$ cat src/rtl/byte_stream_arbiter.sv
// N-channel byte merger feeding one TX FIFO write port, with round-robin or fixed-priority arbitration.
// Define STREAM_TAG_EN to prefix a channel tag byte (TAG_BASE + channel) whenever the source changes.
module byte_stream_arbiter #(
    parameter int                    NUM_CH     = 2,
    parameter int                    DATA_WIDTH = 8,
    parameter int                    ARB_MODE   = 0,
    parameter logic [DATA_WIDTH-1:0] TAG_BASE   = 8'hF0
) (
    input  logic                         clock,
    input  logic                         reset,
    input  logic [NUM_CH-1:0]            src_valid,
    input  logic [NUM_CH*DATA_WIDTH-1:0] src_data,
    output logic [NUM_CH-1:0]            src_ack,
    input  logic                         out_full,
    output logic [DATA_WIDTH-1:0]        out_data,
    output logic                         out_write_en,
    output logic                         busy
);

    localparam int CW = (NUM_CH > 1) ? $clog2(NUM_CH) : 1;

    logic [NUM_CH-1:0]     r_ack, w_ack_next;
    logic                  r_wen, w_wen_next;
    logic [DATA_WIDTH-1:0] r_data, w_data_next;
    logic [NUM_CH-1:0]     r_mask;
    logic [CW-1:0]         r_last_grant, w_last_grant_next;

    logic [NUM_CH-1:0]     w_elig;
    logic                  w_found;
    logic [CW-1:0]         w_sel;
    logic [CW-1:0]         w_idx;
    logic [DATA_WIDTH-1:0] w_sel_data;

`ifdef STREAM_TAG_EN
    typedef enum logic {ST_IDLE = 1'b0, ST_TAG = 1'b1} state_t;

    state_t                r_state, w_state_next;
    logic [CW-1:0]         r_grant, w_grant_next;
    logic [CW-1:0]         r_tag_ch, w_tag_ch_next;
    logic                  r_tag_vld, w_tag_vld_next;
    logic [DATA_WIDTH-1:0] w_grant_data;

    assign w_grant_data = src_data[r_grant*DATA_WIDTH +: DATA_WIDTH];
    assign busy         = (r_state == ST_TAG);
`else
    logic w_unused_tag;

    assign w_unused_tag = ^TAG_BASE;
    assign busy         = 1'b0;
`endif

    // The channel acked last cycle is still showing its old valid, so hide it for exactly one edge.
    for (genvar gi = 0; gi < NUM_CH; gi++) begin : g_elig
        assign w_elig[gi] = src_valid[gi] & ~r_mask[gi];
    end

    always_comb begin
        w_found = 1'b0;
        w_sel   = '0;
        w_idx   = '0;
        for (int i = 0; i < NUM_CH; i++) begin
            if (ARB_MODE == 1) begin
                w_idx = CW'(i);
            end else begin
                w_idx = CW'((int'(r_last_grant) + 1 + i) % NUM_CH);
            end
            if (!w_found && w_elig[w_idx]) begin
                w_found = 1'b1;
                w_sel   = w_idx;
            end
        end
    end

    assign w_sel_data = src_data[w_sel*DATA_WIDTH +: DATA_WIDTH];

    always_comb begin
        w_ack_next        = '0;
        w_wen_next        = 1'b0;
        w_data_next       = r_data;
        w_last_grant_next = r_last_grant;
`ifdef STREAM_TAG_EN
        w_state_next   = r_state;
        w_grant_next   = r_grant;
        w_tag_ch_next  = r_tag_ch;
        w_tag_vld_next = r_tag_vld;
        case (r_state)
            ST_IDLE: begin
                if (w_found && !out_full) begin
                    w_wen_next = 1'b1;
                    if (r_tag_vld && (r_tag_ch == w_sel)) begin
                        w_data_next       = w_sel_data;
                        w_ack_next[w_sel] = 1'b1;
                        w_last_grant_next = w_sel;
                    end else begin
                        w_data_next  = TAG_BASE + DATA_WIDTH'(w_sel);
                        w_grant_next = w_sel;
                        w_state_next = ST_TAG;
                    end
                end
            end
            ST_TAG: begin
                // Committed to r_grant: a newly valid higher-priority channel must wait.
                if (!out_full) begin
                    w_wen_next          = 1'b1;
                    w_data_next         = w_grant_data;
                    w_ack_next[r_grant] = 1'b1;
                    w_last_grant_next   = r_grant;
                    w_tag_ch_next       = r_grant;
                    w_tag_vld_next      = 1'b1;
                    w_state_next        = ST_IDLE;
                end
            end
            default: w_state_next = ST_IDLE;
        endcase
`else
        if (w_found && !out_full) begin
            w_wen_next        = 1'b1;
            w_data_next       = w_sel_data;
            w_ack_next[w_sel] = 1'b1;
            w_last_grant_next = w_sel;
        end
`endif
    end

    always_ff @(posedge clock) begin
        if (reset) begin
            r_ack        <= '0;
            r_wen        <= 1'b0;
            r_data       <= '0;
            r_mask       <= '0;
            r_last_grant <= CW'(NUM_CH - 1);
`ifdef STREAM_TAG_EN
            r_state      <= ST_IDLE;
            r_grant      <= '0;
            r_tag_ch     <= '0;
            r_tag_vld    <= 1'b0;
`endif
        end else begin
            r_ack        <= w_ack_next;
            r_wen        <= w_wen_next;
            r_data       <= w_data_next;
            r_mask       <= w_ack_next;
            r_last_grant <= w_last_grant_next;
`ifdef STREAM_TAG_EN
            r_state      <= w_state_next;
            r_grant      <= w_grant_next;
            r_tag_ch     <= w_tag_ch_next;
            r_tag_vld    <= w_tag_vld_next;
`endif
        end
    end

    assign src_ack      = r_ack;
    assign out_write_en = r_wen;
    assign out_data     = r_data;

endmodule

$ cat config.mk
export PLATFORM = ihp-sg13g2
export DESIGN_NAME = byte_stream_arbiter
export DESIGN_NICKNAME = d
export VERILOG_FILES = /design/src/rtl/byte_stream_arbiter.sv
export SDC_FILE = /design/constraint.sdc
export NUM_CORES = 1
export LEC_CHECK = 0
export ABC_AREA = 1
export BUFFER_PORTS_ARGS = -buffer_cell sg13g2_buf_4
export CORE_AREA = 24 24 87 90
export DETAILED_ROUTE_END_ITERATION = 8
export DIE_AREA = 0 0 111 114
export GPL_ROUTABILITY_DRIVEN = 0
export GPL_TIMING_DRIVEN = 0
export SYNTH_ARGS = -nofsm -noshare
export SYNTH_HDL_FRONTEND = slang
export SYNTH_SLANG_ARGS = --single-unit
$ cat constraint.sdc
create_clock -name clock -period 1.3 [get_ports clock]
set_input_delay 0.26 -clock clock [delete_from_list [all_inputs] [get_ports clock]]
set_output_delay 0.26 -clock clock [all_outputs]
set_load 0.1 [all_outputs]
Yosys cells after proc, flatten, opt, wreduce, memory -nomap -nowiden:

Index checks and enable logic that the tools add are counted.

* $add $sub $neg: 2
* $lt $le $gt $ge: 4
* shift operators: 1
* multiplexer cells: 11
* bitwise operators: 5
* reduce and logical (&&, ||, !) cells: 6

Operators by type and width (count)
* variable part select 16 x 5 -> 8 bit: 1
* 2-to-1 mux 1 bit: 10
* less-than comparator 1 x 2 -> 1 bit (second input constant): 3
* logical AND 1 bit: 3
* NOT 1 bit: 3
* adder 1 bit (second input constant): 2
* AND 1 bit: 2
* logical NOT 1 bit: 2
* OR reduction 2 bit: 1
* demux 1 bit (select 1 bit): 1
* greater-or-equal comparator 1 bit (second input constant): 1

* register bits: 12
* word-level logic and storage cells: 33

Logic depth before layout (Yosys ltp):

Gate-level depths: netlist of the first run.

* word-level depth: 12
* gate-level depth with buffers: 8

Worst setup path before layout of the first run:

OpenSTA, ideal clock, no wires.

* path kind: reg2reg
* start: register, netlist name src_ack[1]
* end: register r_data[0] (netlist: out_data[0])
* arrival time: 1.030 ns
* data required time: 1.168 ns
* path slack: 0.137 ns
* stages on the path, launching flop included: 9
* path buffers: 2
* cell sequence: dfrbpq_1 > nor2b_2 > buf_8 > nor2_2 > nor2_2 > inv_4 > buf_8 > nand2_2 > a21oi_2

RTL lines
* end signal, assigned: RTL line 141 `r_data <= w_data_next;`
* end, declared: RTL line 24 `logic [DATA_WIDTH-1:0] r_data, w_data_next;`

==> results.yml, run 1 <==
cts:
  tritoncts: "done"
  cts_made_buffers: 3
  clockBufferDepth: 2
  cts_sinks: 12
  clk_pin_slew_ps: 80
  root_buffer: "buf_2"
  cts-htree-levels: 1
  clk_latency_ps: 180
worst_setup_path:
  critPathKind: "reg2reg"
  cp.required_ps: 1350
  cpPeakStageDelay_ps: 220
  r2r_cells: 11
  cp-end-kind: "register"
  path_max_fanout: 8
  rrSetupSlack_ps: 90
  arrival_ps: 1250
  cp_slowest_cell: "dfrbpq_1"
  r2r-start: "src_ack[1]"
  start_kind: "register"
  cp_cell_sequence: "nor2b_2 -> buf_8 -> buf_2 -> nor2_2 -> nor2_2 -> buf_4 -> inv_4 -> buf_8 -> buf_4 -> nand2_2 -> a21oi_2"
  r2r-end: "out_data[4]"
global_routing:
  antenna_found_initial: 0
  grt_max_degree: 9
  grt_pass1_wl_um: 4737
  grt_pass1_vias: 691
  grt_util_metal2_pct: 8.639
  grtUsagemetal4_pct: 0
  gr-total-overflow: 0
  grt-busiest-layer: "Metal2"
  grt_usage_pct: 3.558
  globalRoutemetal3Util_pct: 5.939
die:
  tap_cells: 0
  die_x_um: 111
  core_area_um2: 3803
  start_util_pct: 33.44
  die-area_um2: 12650
  die_y_um: 114
  ios: 33
  rows: 16
worst_hold_path:
  holdPathStages: 2
  min_to: "src_ack[0]"
  hp-start: "reset"
  hold_class: "in2reg"
sta:
  drv_fanout: 0
  max_clock_freq_mhz: 828.7
  min_period_ps: 1207
  slew_violations: 0
  worst_pin_slew_ps: 239.3
  hold_ws_ps: 220.3
  rsz0062_at_grt: "no"
  fin_setup_tns_ps: 0
  finalHoldViolCount: 0
  fin_crit_sh_pct: 92.82
  final.setup_skew_ps: 11.49
  setup-violations-final: 0
  slew_headroom_pct: 90.46
status:
  run_status: "completed"
routing:
  drtIter0Drc: 29
  drtAntennaViolNets: 0
  vias_per_cell: 4.758
  first_pass_iters: 3
  drc: 0
  wl_per_cell_um: 23.17
  vias: 628
  drt-total-wl_um: 3058
finish:
  seqCellArea_um2: 587.9
  finalInstanceArea_um2: 1891
  fill_cells: 229
  multi_input_area_um2: 577.0
  final_common_cell: "buf_4"
  layout.nets: 155
  diodes: 0
  final_cell_mix: "33 x buf_4, 24 x nand2_1, 12 x dfrbpq_1, 12 x tiehi"
  stdcell_count: 132
  drive_gt1_share_pct: 50.00
  syn2layout_area_growth_pct: 48.64
synth:
  synthMuxAreaShare_pct: 0
  synth_xor_area_share_pct: 0
  yosysSeqAreaShare_pct: 46.22
  synth_top_cell_area_share_pct: 46.22
  syn_avg_cell_area_um2: 15.70
  ys.flop_type: "dfrbpq_1"
  synth.distinct_cells: 17
  yosysWarningCount: 1
  synthSimpleGateAreaFrac_pct: 36.23
  syn_inst: 81
  ys_seq_elements: 12
  synth_area_um2: 1272
  synth-compound-area-share_pct: 9.130
  yosys-top-cells-area: "dfrbpq_1 46%, nand2_1 14%, a21oi_2 9.1%"
  yosysTopAreaCell: "dfrbpq_1"
  synth_comb_area_leader: "simple AND/OR/NAND/NOR gates"
placement:
  postPlaceCellArea_um2: 1845
  io_buffers: 31
  dp.cells: 129
  dp_hpwl_um: 2626
power:
  pwr_density_cell_nw_per_um2: 468.2
  peakVddDrop_mv: 3.574
  leakagePower_nw: 132.4
run:
  maxCapViolCount: 0
## worst max-delay path, delay by kind of cell, from the launching register on
family	cells	cell delay, ps
buf+inv	6	550
simple gates	4	240
flops	1	220
compound gates	1	50
## repair_timing
| action | in CTS | in global routing |
|---|---|---|
| resized for setup | 3 | 3 |
| endpoints found under the setup margin | 8 | 7 |
| setup buffers | 0 | 0 |
| hold buffers | 0 | 0 |
## sequential cells by signal (all words and copies together) (netlist names)
signal	flops
out_data	8
out_write_en	1
r_last_grant	1
src_ack	2
## worst max-delay path by stage
stage | startpoint | to | depth (start not counted)
3_3_place_gp | src_valid[1] | out_data[0] | 9
3_5_place_dp | src_valid[1] | out_data[6] | 12
5_1_grt | src_ack[1] | out_data[0] | 11
6_report | src_ack[1] | out_data[4] | 11
4_1_cts | src_ack[1] | out_data[6] | 11
2_1_floorplan | src_ack[1] | out_data[0] | 8
## Yosys cell counts, types with 2 or more instances
library cell  instances
buf_8                 2
nand3_1               9
nor2_2                3
inv_1                 2
nand2_1              24
nor3_2                2
a21oi_2               8
nand2_2               9
nor2b_2               2
buf_1                 2
dfrbpq_1             12
## power by group
part / internal [mW] / switching (mW)
Combinational: 0.0895 / 0.141
Sequential: 0.519 / 0.00966
Clock: 0.0464 / 0.0792
Total: 0.655 / 0.230
## logic make-up (layout without fill, tap and decap cells)
group | Yosys count | count (layout)
compound gates | 8 | 8
flops | 12 | 12
buf+inv | 8 | 48
simple gates | 51 | 51
other cells | 2 | 13
## metal layers
| metal | vias to the layer above | wire length [um] | part of all wire (%) |
|---|---|---|---|
| Metal3 | 0 | 1449 | 47 |
| Metal5 | - | 0 | 0 |
| Metal4 | 0 | 0 | 0 |
| Metal2 | 272 | 1608 | 53 |
| Metal1 | 356 | - | - |
## cell type report
class | instances | area share (%)
buffer | 5 | 3.743
clock buffer | 3 | 1.440
inverter | 3 | 1.152
multi-input combinational | 59 | 30.52
sequential | 12 | 31.09
tie | 13 | 4.990
timing repair buffer | 37 | 27.06
## metrics by stage
stage / power [mW] / util (%) / setup WS (ps)
6_report: 0.8852 / 49.71 / 93.31
4_1_cts: 0.8914 / 49.38 / 23.93
3_3_place_gp: 0.7587 / 47.38 / 138.7
5_1_grt: 0.9232 / 49.71 / 24.55
3_5_place_dp: 0.7669 / 48.52 / -347.1
2_1_floorplan: 0.6852 / - / 137.5
No activity file was read; power rests on OpenSTA's default activity.
==> run 2: changes to the inputs <==
--- a/config.mk
+++ b/config.mk
@@ -7,11 +7,14 @@
 export LEC_CHECK = 0
 export ABC_AREA = 1
 export BUFFER_PORTS_ARGS = -buffer_cell sg13g2_buf_4
-export CORE_AREA = 24 24 87 90
+export CELL_PAD_IN_SITES_DETAIL_PLACEMENT = 1
+export CELL_PAD_IN_SITES_GLOBAL_PLACEMENT = 2
+export CORE_MARGIN = 24
+export CORE_UTILIZATION = 29
 export DETAILED_ROUTE_END_ITERATION = 8
-export DIE_AREA = 0 0 111 114
 export GPL_ROUTABILITY_DRIVEN = 0
 export GPL_TIMING_DRIVEN = 0
+export PLACE_DENSITY_LB_ADDON = 0.1
 export SYNTH_ARGS = -nofsm -noshare
 export SYNTH_HDL_FRONTEND = slang
 export SYNTH_SLANG_ARGS = --single-unit
==> results.yml, run 2 (synthesis gave the netlist of run 1 again) <==
routing:
  vias: 623
  wl_per_cell_um: 25.64
  first_pass_iters: 4
  drt-total-wl_um: 3384
  drtAntennaViolNets: 0
  drc: 0
  vias_per_cell: 4.720
  drtIter0Drc: 24
finish:
  stdcell_count: 132
  drive_gt1_share_pct: 50.00
  final_cell_mix: "32 x buf_4, 24 x nand2_1, 12 x dfrbpq_1, 12 x tiehi"
  final_common_cell: "buf_4"
  largest_reg_flops: 8
  utilization_pct: 47.76
  layout.nets: 155
  diodes: 0
  syn2layout_area_growth_pct: 49.36
  finalInstanceArea_um2: 1900
sta:
  min_period_ps: 1201
  finalHoldViolCount: 0
  rsz0062_at_grt: "no"
  slew_violations: 0
  slew_headroom_pct: 89.43
  max_clock_freq_mhz: 832.3
  final.setup_skew_ps: 1.460
  worst_pin_slew_ps: 265.0
  fin_crit_sh_pct: 92.42
  setup_ws_ps: 98.52
  hold_ws_ps: 221.7
  setup-violations-final: 0
  drv_fanout: 0
  fin_setup_tns_ps: 0
die:
  die-area_um2: 13050
  core_area_um2: 3977
  ios: 33
  rows: 16
  start_util_pct: 31.98
  die_y_um: 114.2
  die_x_um: 114.2
  tap_cells: 0
worst_setup_path:
  arrival_ps: 1260
  critPathKind: "reg2reg"
  start_kind: "register"
  cp.required_ps: 1360
  cp-end-kind: "register"
  path_max_fanout: 8
status:
  run_status: "completed"
power:
  leakagePower_nw: 131.6
  peakVddDrop_mv: 5.716
  pwr_density_cell_nw_per_um2: 470.2
  power_mw: 0.8932
global_routing:
  grt_pass1_vias: 710
  grtUsagemetal4_pct: 0
  grt-busiest-layer: "Metal2"
  grt_usage_pct: 3.759
  gr-total-overflow: 0
  globalRoutemetal3Util_pct: 5.841
  grt_util_metal2_pct: 9.651
  grt_max_degree: 9
  grt_pass1_wl_um: 5047
  antenna_found_initial: 0
placement:
  io_buffers: 31
  dp.cells: 129
  dp_hpwl_um: 2845
  postPlaceCellArea_um2: 1845
  dp_worst_setup_slack_ps: -438.4
run:
  maxCapViolCount: 0
worst_hold_path:
  hold_class: "in2reg"
cts:
  cts-htree-levels: 1
  clk_latency_ps: 170
  clk_pin_slew_ps: 80
  tritoncts: "done"
  clockBufferDepth: 2
  root_buffer: "buf_2"
  cts_made_buffers: 3
  cts_sinks: 12
[run 2: cell count changes in the layout (fill, tap and decap cells not counted)]
| cell | before | now |
|---|---|---|
| buf_4 | 33 | 32 |
| buf_8 | 2 | 3 |
[run 2: worst paths after layout]
path | slack [ps] | cells past startpoint | end | from
worst max-delay path | 100 | 11 | out_data[7] | src_ack[1]
worst min-delay path | 220 | 2 | src_ack[0] | reset
worst max register to register | 100 | 11 | out_data[7] | src_ack[1]
worst min register to register | 310 | 2 | out_data[2] | out_data[2]
[run 2: layout make-up]
type	instances	area, um^2
inverter	3	21.77
buffer	5	70.76
timing repair buffer	37	520.7
sequential	12	587.9
fill	275	2077
clock buffer	3	27.22
multi-input combinational	59	577.0
tie	13	94.35
[run 2: critical path, stage by stage (launching register included)]
cell	delay [ps]
dfrbpq_1	210
nor2b_2	70
buf_8	80
buf_2	130
nor2_2	60
nor2_2	100
buf_8	120
inv_4	30
buf_8	70
buf_4	110
nand2_2	40
a21oi_2	50
[run 2: layer usage]
layer,routed length [um],vias to the layer above
Metal5,14,-
Metal3,1393,8
Metal2,1934,259
Metal4,41,2
Metal1,-,354
[run 2: report_power, final]
part           switching [mW]  internal (mW)
Combinational           0.145         0.0916
Sequential            0.00894          0.519
Clock                  0.0822         0.0465
[run 2: timing repair]
action	in CTS	in global routing
setup endpoints to repair	10	7
hold buffers	0	0
resized for setup	5	2
setup buffers	0	0
==> run 3: changes to the inputs <==
--- a/config.mk
+++ b/config.mk
@@ -5,7 +5,6 @@
 export SDC_FILE = /design/constraint.sdc
 export NUM_CORES = 1
 export LEC_CHECK = 0
-export ABC_AREA = 1
 export BUFFER_PORTS_ARGS = -buffer_cell sg13g2_buf_4
 export CELL_PAD_IN_SITES_DETAIL_PLACEMENT = 1
 export CELL_PAD_IN_SITES_GLOBAL_PLACEMENT = 2
==> constraint.sdc (replaced) <==
create_clock -name clock -period 1.3 [get_ports clock]
set_input_delay 0.13 -clock clock [delete_from_list [all_inputs] [get_ports clock]]
set_output_delay 0.13 -clock clock [all_outputs]
set_load 0.1 [all_outputs]
==> results.yml, run 3 <==
cts:
  clk_pin_slew_ps: 70
  tritoncts: "done"
  cts_sinks: 12
  clk_latency_ps: 170
  cts_made_buffers: 3
  root_buffer: "buf_2"
  postCtsSetupRepairBufs: 0
  cts-htree-levels: 1
  clockBufferDepth: 2
worst_setup_path:
  r2r-start: "src_ack[1]"
  critPathKind: "reg2reg"
  cp-end-kind: "register"
  start_kind: "register"
  cp.depth: 9
  cp_slowest_cell: "dfrbpq_1"
  arrival_ps: 1230
  cp_cell_sequence: "nand2b_1 -> a21o_1 -> buf_4 -> buf_2 -> nand2b_2 -> inv_2 -> buf_8 -> buf_4 -> a21o_1"
  r2r_cells: 9
  cp.buffers_inverters: 5
  cpPeakStageDelay_ps: 210
  critical_path.startpoint: "src_ack[1]"
  path_max_fanout: 8
  cp.required_ps: 1360
  cpLargestDelayFamily: "buffers and inverters"
global_routing:
  grt_usage_pct: 3.272
  antenna_found_initial: 0
  grt_max_degree: 9
  grt_pass1_vias: 624
  gr-total-overflow: 0
  grt_pass1_wl_um: 4161
synth:
  synth_top_cell_area_share_pct: 51.84
  yosysSeqAreaShare_pct: 51.84
  syn_avg_cell_area_um2: 20.62
  synth_most_common_cell: "dfrbpq_1"
  ys_top_cells_by_count: "12 x dfrbpq_1, 9 x a21o_1, 8 x and3_1"
  yosysTopAreaCell: "dfrbpq_1"
  synth_area_um2: 1134
  ys_seq_elements: 12
  ys.flop_type: "dfrbpq_1"
  yosysWarningCount: 1
  synth.distinct_cells: 18
  syn_inst: 55
  yosys-top-cells-area: "dfrbpq_1 52%, mux2_1 11%, a21o_1 10%"
power:
  leakagePower_nw: 117.8
  sw_frac_of_total_pct: 23.35
  power_mw: 0.8650
  pwr-share-clk_pct: 13.9
  pwr_density_cell_nw_per_um2: 498.2
  peakVddDrop_mv: 3.297
  switchingPower_mw: 0.2020
  internal-power_mw: 0.6629
  p_comb_share_pct: 25.1
  seqPwrFrac_pct: 61.1
sta:
  fin_crit_sh_pct: 90.39
  max_clock_freq_mhz: 851.0
  finalHoldViolCount: 0
  hold_ws_ps: 255.9
  final.setup_skew_ps: 1.007
  slew_violations: 0
  setup-violations-final: 0
  drv_fanout: 0
  min_period_ps: 1175
  rsz0062_at_grt: "no"
  worst_pin_slew_ps: 196.7
  fin_setup_tns_ps: 0
  slew_headroom_pct: 92.16
placement:
  dp_hpwl_um: 2287
  io_buffers: 31
  dp.cells: 101
finish:
  drive_gt1_share_pct: 41.35
  syn2layout_area_growth_pct: 53.12
  layout.nets: 127
  fill_cells: 236
  final_common_cell: "buf_4"
  diodes: 0
  utilization_pct: 49.08
  stdcell_count: 104
  largest_reg_flops: 8
  final_cell_mix: "33 x buf_4, 12 x dfrbpq_1, 12 x tiehi, 9 x a21o_1, 8 x and3_1"
routing:
  wl_per_cell_um: 25.92
  first_pass_iters: 3
  drc: 0
  drtAntennaViolNets: 0
  wl_metal3_um: 1362
  vias: 508
  wl_metal4_um: 0
  drtIter0Drc: 2
  vias_per_cell: 4.885
  wl_metal2_um: 1334
  drt-total-wl_um: 2696
worst_hold_path:
  hp-start: "reset"
  hold_class: "in2reg"
  holdPathStages: 4
die:
  start_util_pct: 32.05
  die_y_um: 110.5
  rows: 15
  core_area_um2: 3538
  tap_cells: 0
  die-area_um2: 12220
  ios: 33
  die_x_um: 110.5
status:
  run_status: "completed"
run:
  maxCapViolCount: 0
-- run 3: per-stage QoR --
step                      setup WS [ps]  cell area [um^2]
final                             124.9              1736
after global routing              31.07              1736
after CTS                         24.70              1722
after detailed placement          3.487              1693
after global placement            298.5              1664
after floorplan                   82.47              1214
-- run 3: power by group through the flow --
stage	Combinational [mW]	Clock (mW)	Sequential, mW
2_1_floorplan	0.0685	0	0.609
3_3_place_gp	0.211	0	0.538
3_5_place_dp	0.216	0	0.538
4_1_cts	0.217	0.128	0.528
5_1_grt	0.230	0.145	0.528
6_report	0.217	0.120	0.528
-- run 3: path summary, 6_finish.rpt --
kind / slack, ps / end
max: 120 / out_data[5]
min: 260 / out_data[3]
max reg2reg: 120 / out_data[5]
min reg2reg: 310 / r_last_grant
-- run 3: repair_timing --
item / CTS / global route
resized for setup: 1 / 4
hold buffers: 0 / 0
endpoints found under the setup margin: 6 / 9
gates cloned: 0 / 0
pin swaps: 0 / 0
-- run 3: layout make-up --
type | instances | area [um^2] | area share, %
Sequential cell | 12 | 587.9 | 33.86
Timing Repair Buffer | 35 | 489.9 | 28.21
Multi-Input combinational cell | 34 | 450.0 | 25.91
Tie cell | 13 | 94.35 | 5.434
Buffer | 4 | 68.95 | 3.971
Clock buffer | 3 | 27.22 | 1.567
Inverter | 3 | 18.14 | 1.045
-- run 3: cell families after synthesis --
logic type / Yosys count / share of synthesized area, %
flip-flops: 12 / 51.84
buffers and inverters: 7 / 7.680
AND/OR/NAND/NOR: 15 / 14.40
other: 2 / 1.280
multiplexers: 8 / 12.96
AO/OA/AOI/OAI: 11 / 11.84
-- run 3: per-layer routing --
layer	vias to the layer above	part of all wire (%)	GRT usage, %
Metal1	283	-	-
Metal3	0	51	5.742
Metal2	225	49	7.527
Metal4	0	0	0
Metal5	-	0	0
-- run 3: worst min-delay path: stages --
cell,delay [ps]
buf_4,60
inv_1,50
and3_1,80
a21o_1,70
